`config.mk`:
```
export PLATFORM = asap7
export DESIGN_NAME = imp_ln_stat_ctrl_flat
export DESIGN_NICKNAME = d
export VERILOG_FILES = /design/src/rtl/imp_ln_pkg.sv /design/src/rtl/imp_ln_stat_ctrl_if.sv /design/src/rtl/imp_ln_stat_ctrl_sq8.sv /design/src/rtl/imp_ln_stat_ctrl.sv /design/src/flat_wrapper.sv
export SDC_FILE = /design/constraint.sdc
export NUM_CORES = 1
export LEC_CHECK = 0
export BUFFER_PORTS_ARGS = -buffer_cell BUFx2_ASAP7_75t_R
export CAP_MARGIN = 0
export CORE_ASPECT_RATIO = 0.5
export CORE_MARGIN = 1
export CORE_UTILIZATION = 35
export CORNER = BC
export DETAILED_ROUTE_END_ITERATION = 12
export PLACE_DENSITY = 0.6
export SLEW_MARGIN = 15
export SYNTH_ARGS = -nofsm -noshare
export SYNTH_HDL_FRONTEND = slang
export SYNTH_SLANG_ARGS = --single-unit
```
`constraint.sdc`:
```
# times in ps, capacitances in fF
create_clock -name i_clk -period 720 [get_ports i_clk]
set_input_delay 72 -clock i_clk [delete_from_list [all_inputs] [get_ports i_clk]]
set_output_delay 72 -clock i_clk [all_outputs]
set_load 1 [all_outputs]
```
`src/rtl/imp_ln_pkg.sv`:
```
`default_nettype none
// ============================================================================
// Module   : imp_ln_pkg
// Purpose  : Shared widths, FSM state encoding, result record and the 4-bit
//            square lookup used by the layer-norm statistics controller.
// Ports    : none (package)
// Revision : 1.0 - initial release
// ============================================================================
package imp_ln_pkg;

  localparam int DATA_W          = 8;   // element / mean width (signed)
  localparam int EX2_W           = 16;  // E[x^2] / variance width (unsigned)
  localparam int SQ_W            = 15;  // |mean|^2 width, |mean| <= 128
  localparam int N_DEFAULT       = 8;   // elements per frame
  localparam int TIMEOUT_DEFAULT = 32;  // max cycles spent waiting for units

  localparam int STATE_W = 3;
  localparam logic [STATE_W-1:0] ST_IDLE  = 3'd0;
  localparam logic [STATE_W-1:0] ST_PRIME = 3'd1;
  localparam logic [STATE_W-1:0] ST_LOAD  = 3'd2;
  localparam logic [STATE_W-1:0] ST_WAIT  = 3'd3;
  localparam logic [STATE_W-1:0] ST_CALC  = 3'd4;
  localparam logic [STATE_W-1:0] ST_OUT   = 3'd5;

  // Registered result presented while the controller sits in OUT.
  typedef struct packed {
    logic signed [DATA_W-1:0] mean;
    logic [EX2_W-1:0]         variance;
    logic                     err;
  } stat_t;

  // Square of a 4-bit nibble, small enough to be a LUT.
  function automatic logic [7:0] sq4_lut(input logic [3:0] v);
    logic [7:0] r;
    case (v)
      4'd0:    r = 8'd0;
      4'd1:    r = 8'd1;
      4'd2:    r = 8'd4;
      4'd3:    r = 8'd9;
      4'd4:    r = 8'd16;
      4'd5:    r = 8'd25;
      4'd6:    r = 8'd36;
      4'd7:    r = 8'd49;
      4'd8:    r = 8'd64;
      4'd9:    r = 8'd81;
      4'd10:   r = 8'd100;
      4'd11:   r = 8'd121;
      4'd12:   r = 8'd144;
      4'd13:   r = 8'd169;
      4'd14:   r = 8'd196;
      default: r = 8'd225;
    endcase
    return r;
  endfunction

endpackage
`default_nettype wire

```
`src/rtl/imp_ln_stat_ctrl_if.sv`:
```
`default_nettype none
// ============================================================================
// Module   : imp_ln_stat_ctrl_if
// Purpose  : Bundles the element input stream, the strobe/result lines of the
//            mean and E[x^2] units and the statistics output handshake.
// Modports : master - the controller (drives o_* signals)
//            slave  - the environment (drives i_* signals)
// Revision : 1.0 - initial release
// ============================================================================
interface imp_ln_stat_ctrl_if;
  import imp_ln_pkg::*;

  logic                     i_x_valid;
  logic signed [DATA_W-1:0] i_x;
  logic                     o_x_ready;
  logic                     o_unit_valid;
  logic signed [DATA_W-1:0] o_unit_x;
  logic                     i_ex_done;
  logic signed [DATA_W-1:0] i_ex;
  logic                     i_ex2_done;
  logic [EX2_W-1:0]         i_ex2;
  logic                     o_stat_valid;
  logic                     i_stat_ready;
  logic signed [DATA_W-1:0] o_mean;
  logic [EX2_W-1:0]         o_var;
  logic                     o_err;
  logic                     o_busy;

  modport master (
    input  i_x_valid, i_x, i_ex_done, i_ex, i_ex2_done, i_ex2, i_stat_ready,
    output o_x_ready, o_unit_valid, o_unit_x, o_stat_valid, o_mean, o_var,
           o_err, o_busy
  );

  modport slave (
    output i_x_valid, i_x, i_ex_done, i_ex, i_ex2_done, i_ex2, i_stat_ready,
    input  o_x_ready, o_unit_valid, o_unit_x, o_stat_valid, o_mean, o_var,
           o_err, o_busy
  );
endinterface
`default_nettype wire

```
`src/rtl/imp_ln_stat_ctrl_sq8.sv`:
```
`default_nettype none
// ============================================================================
// Module   : imp_sq8
// Purpose  : Combinational square of an 8-bit magnitude (0..128) split into
//            nibbles: H^2<<8 + (H*L)<<5 + L^2, where the cross term 2*H*L<<4
//            is folded into a single shift of 5.
// Ports    : a  - unsigned magnitude, at most 128
//            sq - a*a, 15 bits
// Revision : 1.0 - initial release
// ============================================================================
module imp_sq8
  import imp_ln_pkg::*;
(
  input  logic [DATA_W-1:0] a,
  output logic [SQ_W-1:0]   sq
);
  logic [3:0]      hi;
  logic [3:0]      lo;
  logic [7:0]      hl;
  logic [SQ_W-1:0] t_hh;
  logic [SQ_W-1:0] t_hl;
  logic [SQ_W-1:0] t_ll;

  assign hi = a[7:4];
  assign lo = a[3:0];
  assign hl = {4'b0000, hi} * {4'b0000, lo};

  // Terms are kept at the result width; with a <= 128 nothing is lost.
  assign t_hh = {7'd0, sq4_lut(hi)} << 8;
  assign t_hl = {7'd0, hl} << 5;
  assign t_ll = {7'd0, sq4_lut(lo)};

  assign sq = t_hh + t_hl + t_ll;
endmodule
`default_nettype wire

```
`src/rtl/imp_ln_stat_ctrl.sv`:
```
`default_nettype none
// ============================================================================
// Module   : imp_ln_stat_ctrl
// Purpose  : Frame controller for layer-norm statistics. Primes the mean and
//            E[x^2] units with a dummy beat, streams N elements to them, waits
//            (bounded) for both results, computes var = E[x^2] - mean^2 and
//            presents mean/var with a valid/ready handshake.
// Ports    : i_clk        - clock, rising edge
//            i_rstn       - asynchronous active-low reset
//            bus (master) - element stream, unit strobes/results, result
//                           handshake, busy flag
// Revision : 1.0 - initial release
// ============================================================================
module imp_ln_stat_ctrl
  import imp_ln_pkg::*;
#(
  parameter int N       = N_DEFAULT,
  parameter int TIMEOUT = TIMEOUT_DEFAULT
) (
  input  logic               i_clk,
  input  logic               i_rstn,
  imp_ln_stat_ctrl_if.master bus
);
  localparam int CNT_W = $clog2(N);
  localparam int TMO_W = $clog2(TIMEOUT + 1);

  logic [STATE_W-1:0]       state;
  logic [STATE_W-1:0]       state_nxt;
  logic [CNT_W-1:0]         beat_cnt;
  logic [TMO_W-1:0]         tmo_cnt;
  logic                     ex_flag;
  logic                     ex2_flag;
  logic signed [DATA_W-1:0] ex_q;
  logic [EX2_W-1:0]         ex2_q;
  stat_t                    res_q;

  logic                     beat_acc;
  logic                     last_beat;
  logic                     both_done;
  logic                     tmo_hit;
  logic [DATA_W-1:0]        mean_abs;
  logic [SQ_W-1:0]          mean_sq;
  logic signed [EX2_W:0]    var_diff;
  logic [EX2_W-1:0]         var_clamped;

  assign beat_acc  = (state == ST_LOAD) && bus.i_x_valid;
  assign last_beat = beat_acc && (beat_cnt == CNT_W'(N - 1));
  // A pulse arriving this cycle counts as set, so same-cycle arrival of the
  // second result moves on without an extra cycle.
  assign both_done = (ex_flag || bus.i_ex_done) && (ex2_flag || bus.i_ex2_done);
  assign tmo_hit   = (tmo_cnt == TMO_W'(TIMEOUT - 1));

  // --------------------------------------------------------------------------
  // Next-state logic
  // --------------------------------------------------------------------------
  always_comb begin
    state_nxt = state;
    case (state)
      ST_IDLE:  if (bus.i_x_valid) state_nxt = ST_PRIME;
      ST_PRIME: state_nxt = ST_LOAD;
      ST_LOAD:  if (last_beat) state_nxt = ST_WAIT;
      ST_WAIT: begin
        if (both_done)    state_nxt = ST_CALC;
        else if (tmo_hit) state_nxt = ST_OUT;
      end
      ST_CALC:  state_nxt = ST_OUT;
      ST_OUT:   if (bus.i_stat_ready) state_nxt = ST_IDLE;
      default:  state_nxt = ST_IDLE;
    endcase
  end

  // --------------------------------------------------------------------------
  // State, beat counter and wait-timeout counter
  // --------------------------------------------------------------------------
  always_ff @(posedge i_clk or negedge i_rstn) begin
    if (!i_rstn) begin
      state    <= ST_IDLE;
      beat_cnt <= '0;
      tmo_cnt  <= '0;
    end else begin
      state <= state_nxt;
      // Wraps back to zero on the last beat of the frame.
      if (beat_acc) beat_cnt <= beat_cnt + CNT_W'(1);
      if (last_beat)              tmo_cnt <= '0;
      else if (state == ST_WAIT)  tmo_cnt <= tmo_cnt + TMO_W'(1);
    end
  end

  // --------------------------------------------------------------------------
  // Unit result capture; pulses outside WAIT are deliberately dropped
  // --------------------------------------------------------------------------
  always_ff @(posedge i_clk or negedge i_rstn) begin
    if (!i_rstn) begin
      ex_flag  <= 1'b0;
      ex2_flag <= 1'b0;
      ex_q     <= '0;
      ex2_q    <= '0;
    end else if (state == ST_WAIT) begin
      if (bus.i_ex_done) begin
        ex_flag <= 1'b1;
        ex_q    <= bus.i_ex;
      end
      if (bus.i_ex2_done) begin
        ex2_flag <= 1'b1;
        ex2_q    <= bus.i_ex2;
      end
    end else if ((state == ST_OUT) && bus.i_stat_ready) begin
      ex_flag  <= 1'b0;
      ex2_flag <= 1'b0;
    end
  end

  // --------------------------------------------------------------------------
  // Variance: E[x^2] - mean^2 in 17-bit signed
  // --------------------------------------------------------------------------
  assign mean_abs = ex_q[DATA_W-1] ? (~ex_q + DATA_W'(1)) : ex_q;

  imp_sq8 u_sq8 (
    .a  (mean_abs),
    .sq (mean_sq)
  );

  assign var_diff = $signed({1'b0, ex2_q}) - $signed({2'b00, mean_sq});
  // The minuend is at most 16'hFFFF and the subtrahend is non-negative, so a
  // non-negative difference always fits in 16 bits; saturation then reduces
  // to taking the low bits, and only the negative clamp needs logic.
  assign var_clamped = var_diff[EX2_W] ? '0 : var_diff[EX2_W-1:0];

  always_ff @(posedge i_clk or negedge i_rstn) begin
    if (!i_rstn) begin
      res_q <= '0;
    end else if (state == ST_CALC) begin
      res_q.mean     <= ex_q;
      res_q.variance <= var_clamped;
      res_q.err      <= 1'b0;
    end else if ((state == ST_WAIT) && !both_done && tmo_hit) begin
      res_q.mean     <= '0;
      res_q.variance <= '0;
      res_q.err      <= 1'b1;
    end
  end

  // --------------------------------------------------------------------------
  // Outputs
  // --------------------------------------------------------------------------
  assign bus.o_x_ready    = (state == ST_LOAD);
  // PRIME issues a zero-valued beat that starts both units.
  assign bus.o_unit_valid = (state == ST_PRIME) || beat_acc;
  assign bus.o_unit_x     = (state == ST_LOAD) ? bus.i_x : '0;
  assign bus.o_stat_valid = (state == ST_OUT);
  assign bus.o_mean       = res_q.mean;
  assign bus.o_var        = res_q.variance;
  assign bus.o_err        = res_q.err;
  assign bus.o_busy       = (state != ST_IDLE);

endmodule
`default_nettype wire

```
`src/flat_wrapper.sv`:
```
// flat-port wrapper written by rule: the top's interface ports become plain ports
module imp_ln_stat_ctrl_flat import imp_ln_pkg::*;
#(
  parameter int N       = N_DEFAULT,
  parameter int TIMEOUT = TIMEOUT_DEFAULT
)
  (i_clk, i_rstn, bus_i_x_valid, bus_i_x, bus_i_ex_done, bus_i_ex, bus_i_ex2_done, bus_i_ex2, bus_i_stat_ready, bus_o_x_ready, bus_o_unit_valid, bus_o_unit_x, bus_o_stat_valid, bus_o_mean, bus_o_var, bus_o_err, bus_o_busy);
  imp_ln_stat_ctrl_if bus_i ();
  input  logic i_clk;
  input  logic i_rstn;
  input wire logic [$bits(bus_i.i_x_valid)-1:0] bus_i_x_valid;
  input wire logic [$bits(bus_i.i_x)-1:0] bus_i_x;
  input wire logic [$bits(bus_i.i_ex_done)-1:0] bus_i_ex_done;
  input wire logic [$bits(bus_i.i_ex)-1:0] bus_i_ex;
  input wire logic [$bits(bus_i.i_ex2_done)-1:0] bus_i_ex2_done;
  input wire logic [$bits(bus_i.i_ex2)-1:0] bus_i_ex2;
  input wire logic [$bits(bus_i.i_stat_ready)-1:0] bus_i_stat_ready;
  output wire logic [$bits(bus_i.o_x_ready)-1:0] bus_o_x_ready;
  output wire logic [$bits(bus_i.o_unit_valid)-1:0] bus_o_unit_valid;
  output wire logic [$bits(bus_i.o_unit_x)-1:0] bus_o_unit_x;
  output wire logic [$bits(bus_i.o_stat_valid)-1:0] bus_o_stat_valid;
  output wire logic [$bits(bus_i.o_mean)-1:0] bus_o_mean;
  output wire logic [$bits(bus_i.o_var)-1:0] bus_o_var;
  output wire logic [$bits(bus_i.o_err)-1:0] bus_o_err;
  output wire logic [$bits(bus_i.o_busy)-1:0] bus_o_busy;
  assign bus_i.i_x_valid = bus_i_x_valid;
  assign bus_i.i_x = bus_i_x;
  assign bus_i.i_ex_done = bus_i_ex_done;
  assign bus_i.i_ex = bus_i_ex;
  assign bus_i.i_ex2_done = bus_i_ex2_done;
  assign bus_i.i_ex2 = bus_i_ex2;
  assign bus_i.i_stat_ready = bus_i_stat_ready;
  assign bus_o_x_ready = bus_i.o_x_ready;
  assign bus_o_unit_valid = bus_i.o_unit_valid;
  assign bus_o_unit_x = bus_i.o_unit_x;
  assign bus_o_stat_valid = bus_i.o_stat_valid;
  assign bus_o_mean = bus_i.o_mean;
  assign bus_o_var = bus_i.o_var;
  assign bus_o_err = bus_i.o_err;
  assign bus_o_busy = bus_i.o_busy;
  imp_ln_stat_ctrl #(.N(N), .TIMEOUT(TIMEOUT)) u_core (.i_clk(i_clk), .i_rstn(i_rstn), .bus(bus_i));
endmodule
```
==> results of run 1 <==
-- per-stage QoR --
step	util, %	hold WS, ps	instances	setup WS, ps
CTS	41.01	34.25	692	56.53
floorplan	-	35.89	550	64.89
global route	41.18	32.76	693	31.00
detailed placement	40.03	37.55	676	59.56
finish	41.18	34.48	693	56.48
global placement	40.03	37.44	676	69.95
-- worst max-delay path by stage --
stage,from,to,slack [ps]
finish,u_core.ex_q[7],u_core.bus.o_var[14],56
global route,u_core.ex_q[7],u_core.bus.o_var[14],31
CTS,u_core.ex_q[7],u_core.bus.o_var[14],57
detailed placement,u_core.ex_q[7],u_core.bus.o_var[14],60
global placement,u_core.ex_q[7],u_core.bus.o_var[14],70
floorplan,u_core.ex_q[0],u_core.bus.o_var[14],65
-- sequential cells by signal (all words and copies together), names as in the netlist --
register	cells
u_core.bus.o_var	16
u_core.ex2_q	16
u_core.bus.o_mean	8
u_core.ex_q	8
u_core.tmo_cnt	6
u_core.beat_cnt	3
u_core.state	3
u_core.bus.o_err	1
u_core.ex2_flag	1
u_core.ex_flag	1
-- area by class of cell --
| type | count | area, um2 |
|---|---|---|
| Timing Repair Buffer | 83 | 6.532 |
| Sequential cell | 63 | 23.88 |
| Clock inverter | 6 | 0.7144 |
| Multi-Input combinational cell | 339 | 38.80 |
| Fill cell | 960 | 112.1 |
| Tap cell | 72 | 2.100 |
| Inverter | 57 | 2.522 |
| Tie cell | 63 | 2.756 |
| Clock buffer | 10 | 1.152 |
-- logic make-up (layout without fill, tap and decap cells) --
kind of cell	after synthesis	count (layout)	share of synthesized area, %
AND/OR/NAND/NOR	153	153	20.92
AO/OA/AOI/OAI	121	121	20.88
flip-flops	63	63	35.37
buffers and inverters	85	156	7.104
XOR/XNOR	42	42	9.998
other	1	63	0.06478
adder cells (fa/ha/maj)	23	23	5.658
-- cell usage in the layout (no fill, tap or decap), drive strengths merged, types with 2 or more instances in the layout --
master,netlist,final
AND2,28,28
AND3,24,24
AND4,4,4
AND5,3,3
AO21,36,36
AO22,2,2
AO221,2,2
AO31,3,3
AO32,13,13
AOI21,6,6
AOI211,3,3
BUF,28,93
DFFASRHQN,63,63
FA,11,11
INV,57,62
MAJ,12,12
NAND2,21,21
NOR2,27,27
NOR3,3,3
OA21,18,18
OA211,6,6
OA22,3,3
OA222,2,2
OAI21,21,21
OAI22,3,3
OR2,10,10
OR3,28,28
OR4,3,3
TIEHI,1,63
XNOR2,31,31
XOR2,11,11
-- per-layer routing --
| layer | share of wire, % | routed length [um] |
|---|---|---|
| M6 | 0 | 0 |
| M2 | 41 | 569 |
| M3 | 47 | 651 |
| M5 | 3.1 | 42 |
| M4 | 8.0 | 110 |
| M7 | 0 | 0 |
==> results.json, run 1 <==
{
  "clkSinkCount": 63,
  "postCtsSetupRepairBufs": 0,
  "final_max_slew_viol_count": 0,
  "fin_crit_ps": 663.5,
  "syn_inst": 488,
  "fmax_ghz": 1.507,
  "fp.dieW_um": 21.64,
  "gr-usage-all-layers_pct": 6.842,
  "startpoint_type": "flip-flop",
  "netlist.area_leader.share_pct": 35.37,
  "dr.pass1.iters": 4,
  "setup_violations": 0,
  "wl_mm": 1.373,
  "crit_family": "adder cells",
  "final.period_utilization_pct": 92.16,
  "dpl-instance-area_um2": 76.27,
  "top_usage_layer": "M2",
  "yosysMostFrequentCell": "DFFASRHQNx1",
  "vias_per_cell": 6.939,
  "grt_pass1_vias": 4602,
  "cpMaxStageDelayCell": "DFFASRHQNx1",
  "wl_per_cell_um": 1.981,
  "place.gp.congestion": 0.5498,
  "cp.depth": 24,
  "min_path_type": "primary input to async pin",
  "worstRegToRegCells": 24,
  "netlist.top_cell.by_area": "DFFASRHQNx1",
  "tightest_slew_ps": 121.1,
  "syn-cell-area_um2": 67.52,
  "ys_ff_latch": 63,
  "async_reset_ff_share_pct": 100.0,
  "cts_tree": "done",
  "worst-path-buf-inv": 5,
  "cp.arrival_ps": 697,
  "grt_max_degree": 64,
  "start_util_pct": 35.44,
  "path_cells": "NOR2x1 -> XNOR2x2 -> INVx2 -> AND2x2 -> FAx1 -> INVx1 -> AND4x1 -> INVx1 -> AND2x2 -> FAx1 -> INVx1 -> FAx1 -> INVx1 -> OA211x2 -> AO21x1 -> OR2x2 -> AO221x1 -> OA211x2 -> MAJx2 -> MAJx2 -> FAx1 -> XNOR2x2 -> XNOR2x2 -> AO32x1",
  "num_rows": 36,
  "drc": 0,
  "die_area_um2": 255.8,
  "cp_max_fo": 15,
  "cts.path.max_buffers": 2,
  "clkTransAtPathRegs_ps": 18,
  "yosys-top-cells-count": "DFFASRHQNx1 (63), INVx1 (55), AO21x1 (36)",
  "tns_ps": 0,
  "ant_nets": 0,
  "layout-drive-gt1-share_pct": 38.33,
  "clk_latency_ps": 48,
  "grt_first_pass_wirelength_mm": 2.242,
  "hold_viol": 0,
  "yosysSeqAreaShare_pct": 35.37,
  "cts_buffers": 9,
  "slowest_delay_ps": 81,
  "status": "finished clean",
  "crit_type": "flip-flop to flip-flop",
  "core_um2": 190.5,
  "postCtsHoldBufs": 0,
  "grt_use_m2_pct": 15.91,
  "synthToLayoutAreaGrowth_pct": 16.20,
  "cap_viol_max_count": 0,
  "nNetsFinal": 665,
  "end_kind": "flip-flop",
  "root_buffer": "BUFx4",
  "die_h_um": 11.82,
  "rr_startpoint": "u_core.ex_q[7]",
  "post_cts_resized": 0,
  "synth.distinct_cells": 43,
  "h-tree-depth": 3,
  "fin_skew_ps": 3.698,
  "synth.area.top_cells": "DFFASRHQNx1 (35%), XNOR2x2 (7.1%), AO21x1 (4.7%)",
  "grt.overflow.total": 0,
  "antenna_cells": 0,
  "io_pins": 75,
  "relSlewSlack_pct": 62.16,
  "synth-main-ff-cell": "DFFASRHQNx1",
  "drt_iter0_markers": 151,
  "synth_warnings": 1,
  "vias": 4809,
  "io_buffers": 74,
  "final_area_um2": 78.46,
  "r2r_end": "u_core.bus.o_var[14]",
  "synth.avg_cell_area_um2": 0.1384,
  "worstPathRequired_ps": 754,
  "hpwl_mm": 1.062,
  "use_m4_pct": 2.475,
  "r2r_slack_ps": 56,
  "use_m3_pct": 13.51,
  "rsz0062_at_grt": "false"
}
Power of run 1 is not shown: default switching activity piles up to over one toggle a cycle in this logic, so the estimate is an artifact.
==> run 2, diff against run 1 <==
--- a/config.mk
+++ b/config.mk
@@ -5,7 +5,7 @@
 export SDC_FILE = /design/constraint.sdc
 export NUM_CORES = 1
 export LEC_CHECK = 0
-export BUFFER_PORTS_ARGS = -buffer_cell BUFx2_ASAP7_75t_R
+export BUFFER_PORTS_ARGS = -buffer_cell BUFx3_ASAP7_75t_R
 export CAP_MARGIN = 0
 export CORE_ASPECT_RATIO = 0.5
 export CORE_MARGIN = 1
==> run 2 against run 1 <==
Net effect: utilization grew 0.28 points; critical path depth decreased by 1; global-route usage rose by 0.077 points; via count increased by 1.5%; clock skew up 0.49 ps; die area stayed put; first-iteration DRC count is 50% lower.
==> results.json, run 2 (synthesized netlist as in run 1, its figures left out) <==
{
  "grt_first_pass_wirelength_mm": 2.246,
  "fin_crit_ps": 665.4,
  "fin_skew_ps": 4.185,
  "tightest_slew_ps": 175.2,
  "clkTransAtPathRegs_ps": 18,
  "final_cell_mix": "BUFx3 (80), DFFASRHQNx1 (63), TIEHIx1 (63)",
  "num_rows": 36,
  "cap_viol_max_count": 0,
  "layout_commonest_cell": "BUFx3",
  "crit_type": "flip-flop to flip-flop",
  "drc": 0,
  "wl_mm": 1.404,
  "hpwl_mm": 1.078,
  "dr.pass1.iters": 4,
  "rsz0062_at_grt": "false",
  "vias_per_cell": 7.065,
  "startpoint_type": "flip-flop",
  "post_cts_resized": 0,
  "cp.arrival_ps": 698,
  "gr-usage-all-layers_pct": 6.919,
  "h-tree-depth": 3,
  "postCtsSetupRepairBufs": 0,
  "io_buffers": 74,
  "grt.overflow.total": 0,
  "final_area_um2": 78.99,
  "antenna_cells": 0,
  "dpl-instance-area_um2": 77.20,
  "cp_max_fo": 12,
  "grt_max_degree": 64,
  "layout-drive-gt1-share_pct": 38.13,
  "worstPathRequired_ps": 752,
  "min_path_type": "primary input to flip-flop",
  "status": "finished clean",
  "ant_nets": 0,
  "drt_iter0_markers": 76,
  "fmax_ghz": 1.503,
  "place.gp.congestion": 0.5533,
  "cts_buffers": 9,
  "die_h_um": 11.82,
  "hold_viol": 0,
  "tns_ps": 0,
  "cts.path.max_buffers": 2,
  "io_pins": 75,
  "die_area_um2": 255.8,
  "relSlewSlack_pct": 45.26,
  "wl_per_cell_um": 2.032,
  "fill_cells": 961,
  "postCtsHoldBufs": 0,
  "start_util_pct": 35.44,
  "grt_pass1_vias": 4475,
  "nNetsFinal": 663,
  "final.period_utilization_pct": 92.42,
  "cts_tree": "done",
  "setup_violations": 0,
  "clk_latency_ps": 48,
  "end_kind": "flip-flop",
  "root_buffer": "BUFx4",
  "final_max_slew_viol_count": 0,
  "fp.dieW_um": 21.64,
  "clkSinkCount": 63,
  "core_um2": 190.5,
  "vias": 4882,
  "final_util_pct": 41.46,
  "synthToLayoutAreaGrowth_pct": 16.99
}
[run 2: cell types whose count changed in the layout (fill, tap and decap cells not counted), sizes merged]
cell | previous run | this run
BUF | 93 | 92
CKINVDC | 1 | 0
[run 2: final timing paths]
path / from / to / slack [ps] / cells after the start
max: u_core.ex_q[7] / u_core.bus.o_var[14] / 55 / 23
min: bus_i_ex[6] / u_core.ex_q[6] / 35 / 2
max reg2reg: u_core.ex_q[7] / u_core.bus.o_var[14] / 55 / 23
min reg2reg: u_core.ex2_flag / u_core.ex2_flag / 38 / 1
max in group asynchronous: i_rstn / u_core.ex2_q[9] / 632 / 1
min in group asynchronous: i_rstn / u_core.state[1] / 36 / 1
[run 2: stage by stage]
step	std cells	hold WS (ps)	worst slack, ps
2_1_floorplan	550	35.89	64.89
4_1_cts	691	32.40	56.67
5_1_grt	691	28.97	33.30
3_5_place_dp	675	37.94	61.12
3_3_place_gp	675	37.44	69.47
6_report	691	34.51	54.57
[run 2: critical path, stage by stage (launching register included)]
cell	delay, ps
DFFASRHQNx1	73
BUFx3	33
AOI211x1	30
NOR3x1	26
FAx1	46
INVx1	12
AND4x1	29
INVx1	15
AND2x2	20
FAx1	45
INVx1	14
FAx1	41
INVx1	21
OA211x2	27
AO21x1	18
OR2x2	19
AO221x1	20
OA211x2	28
MAJx2	21
MAJx2	23
FAx1	18
XNOR2x2	28
XNOR2x2	20
AO32x1	17
[run 2: cell type report]
cell class / instances / area [um2] / share of cell area [%]
multi-input cells: 339 / 38.80 / 49.11
repair buffers: 81 / 7.144 / 9.044
clock inverters: 5 / 0.4666 / 0.5906
tie cells: 63 / 2.756 / 3.488
flip-flops and latches: 63 / 23.88 / 30.23
well taps: 72 / 2.100 / 2.658
clock buffers: 11 / 1.327 / 1.680
inverters: 57 / 2.522 / 3.193
[run 2: layer usage]
metal  wire length [um]  track usage [%]
M2                  609            17.07
M3                  641            12.79
M4                  105            2.106
M5                   48            2.082
M6                    0                0
M7                    0                0
Power of run 2 is left out for the same reason.
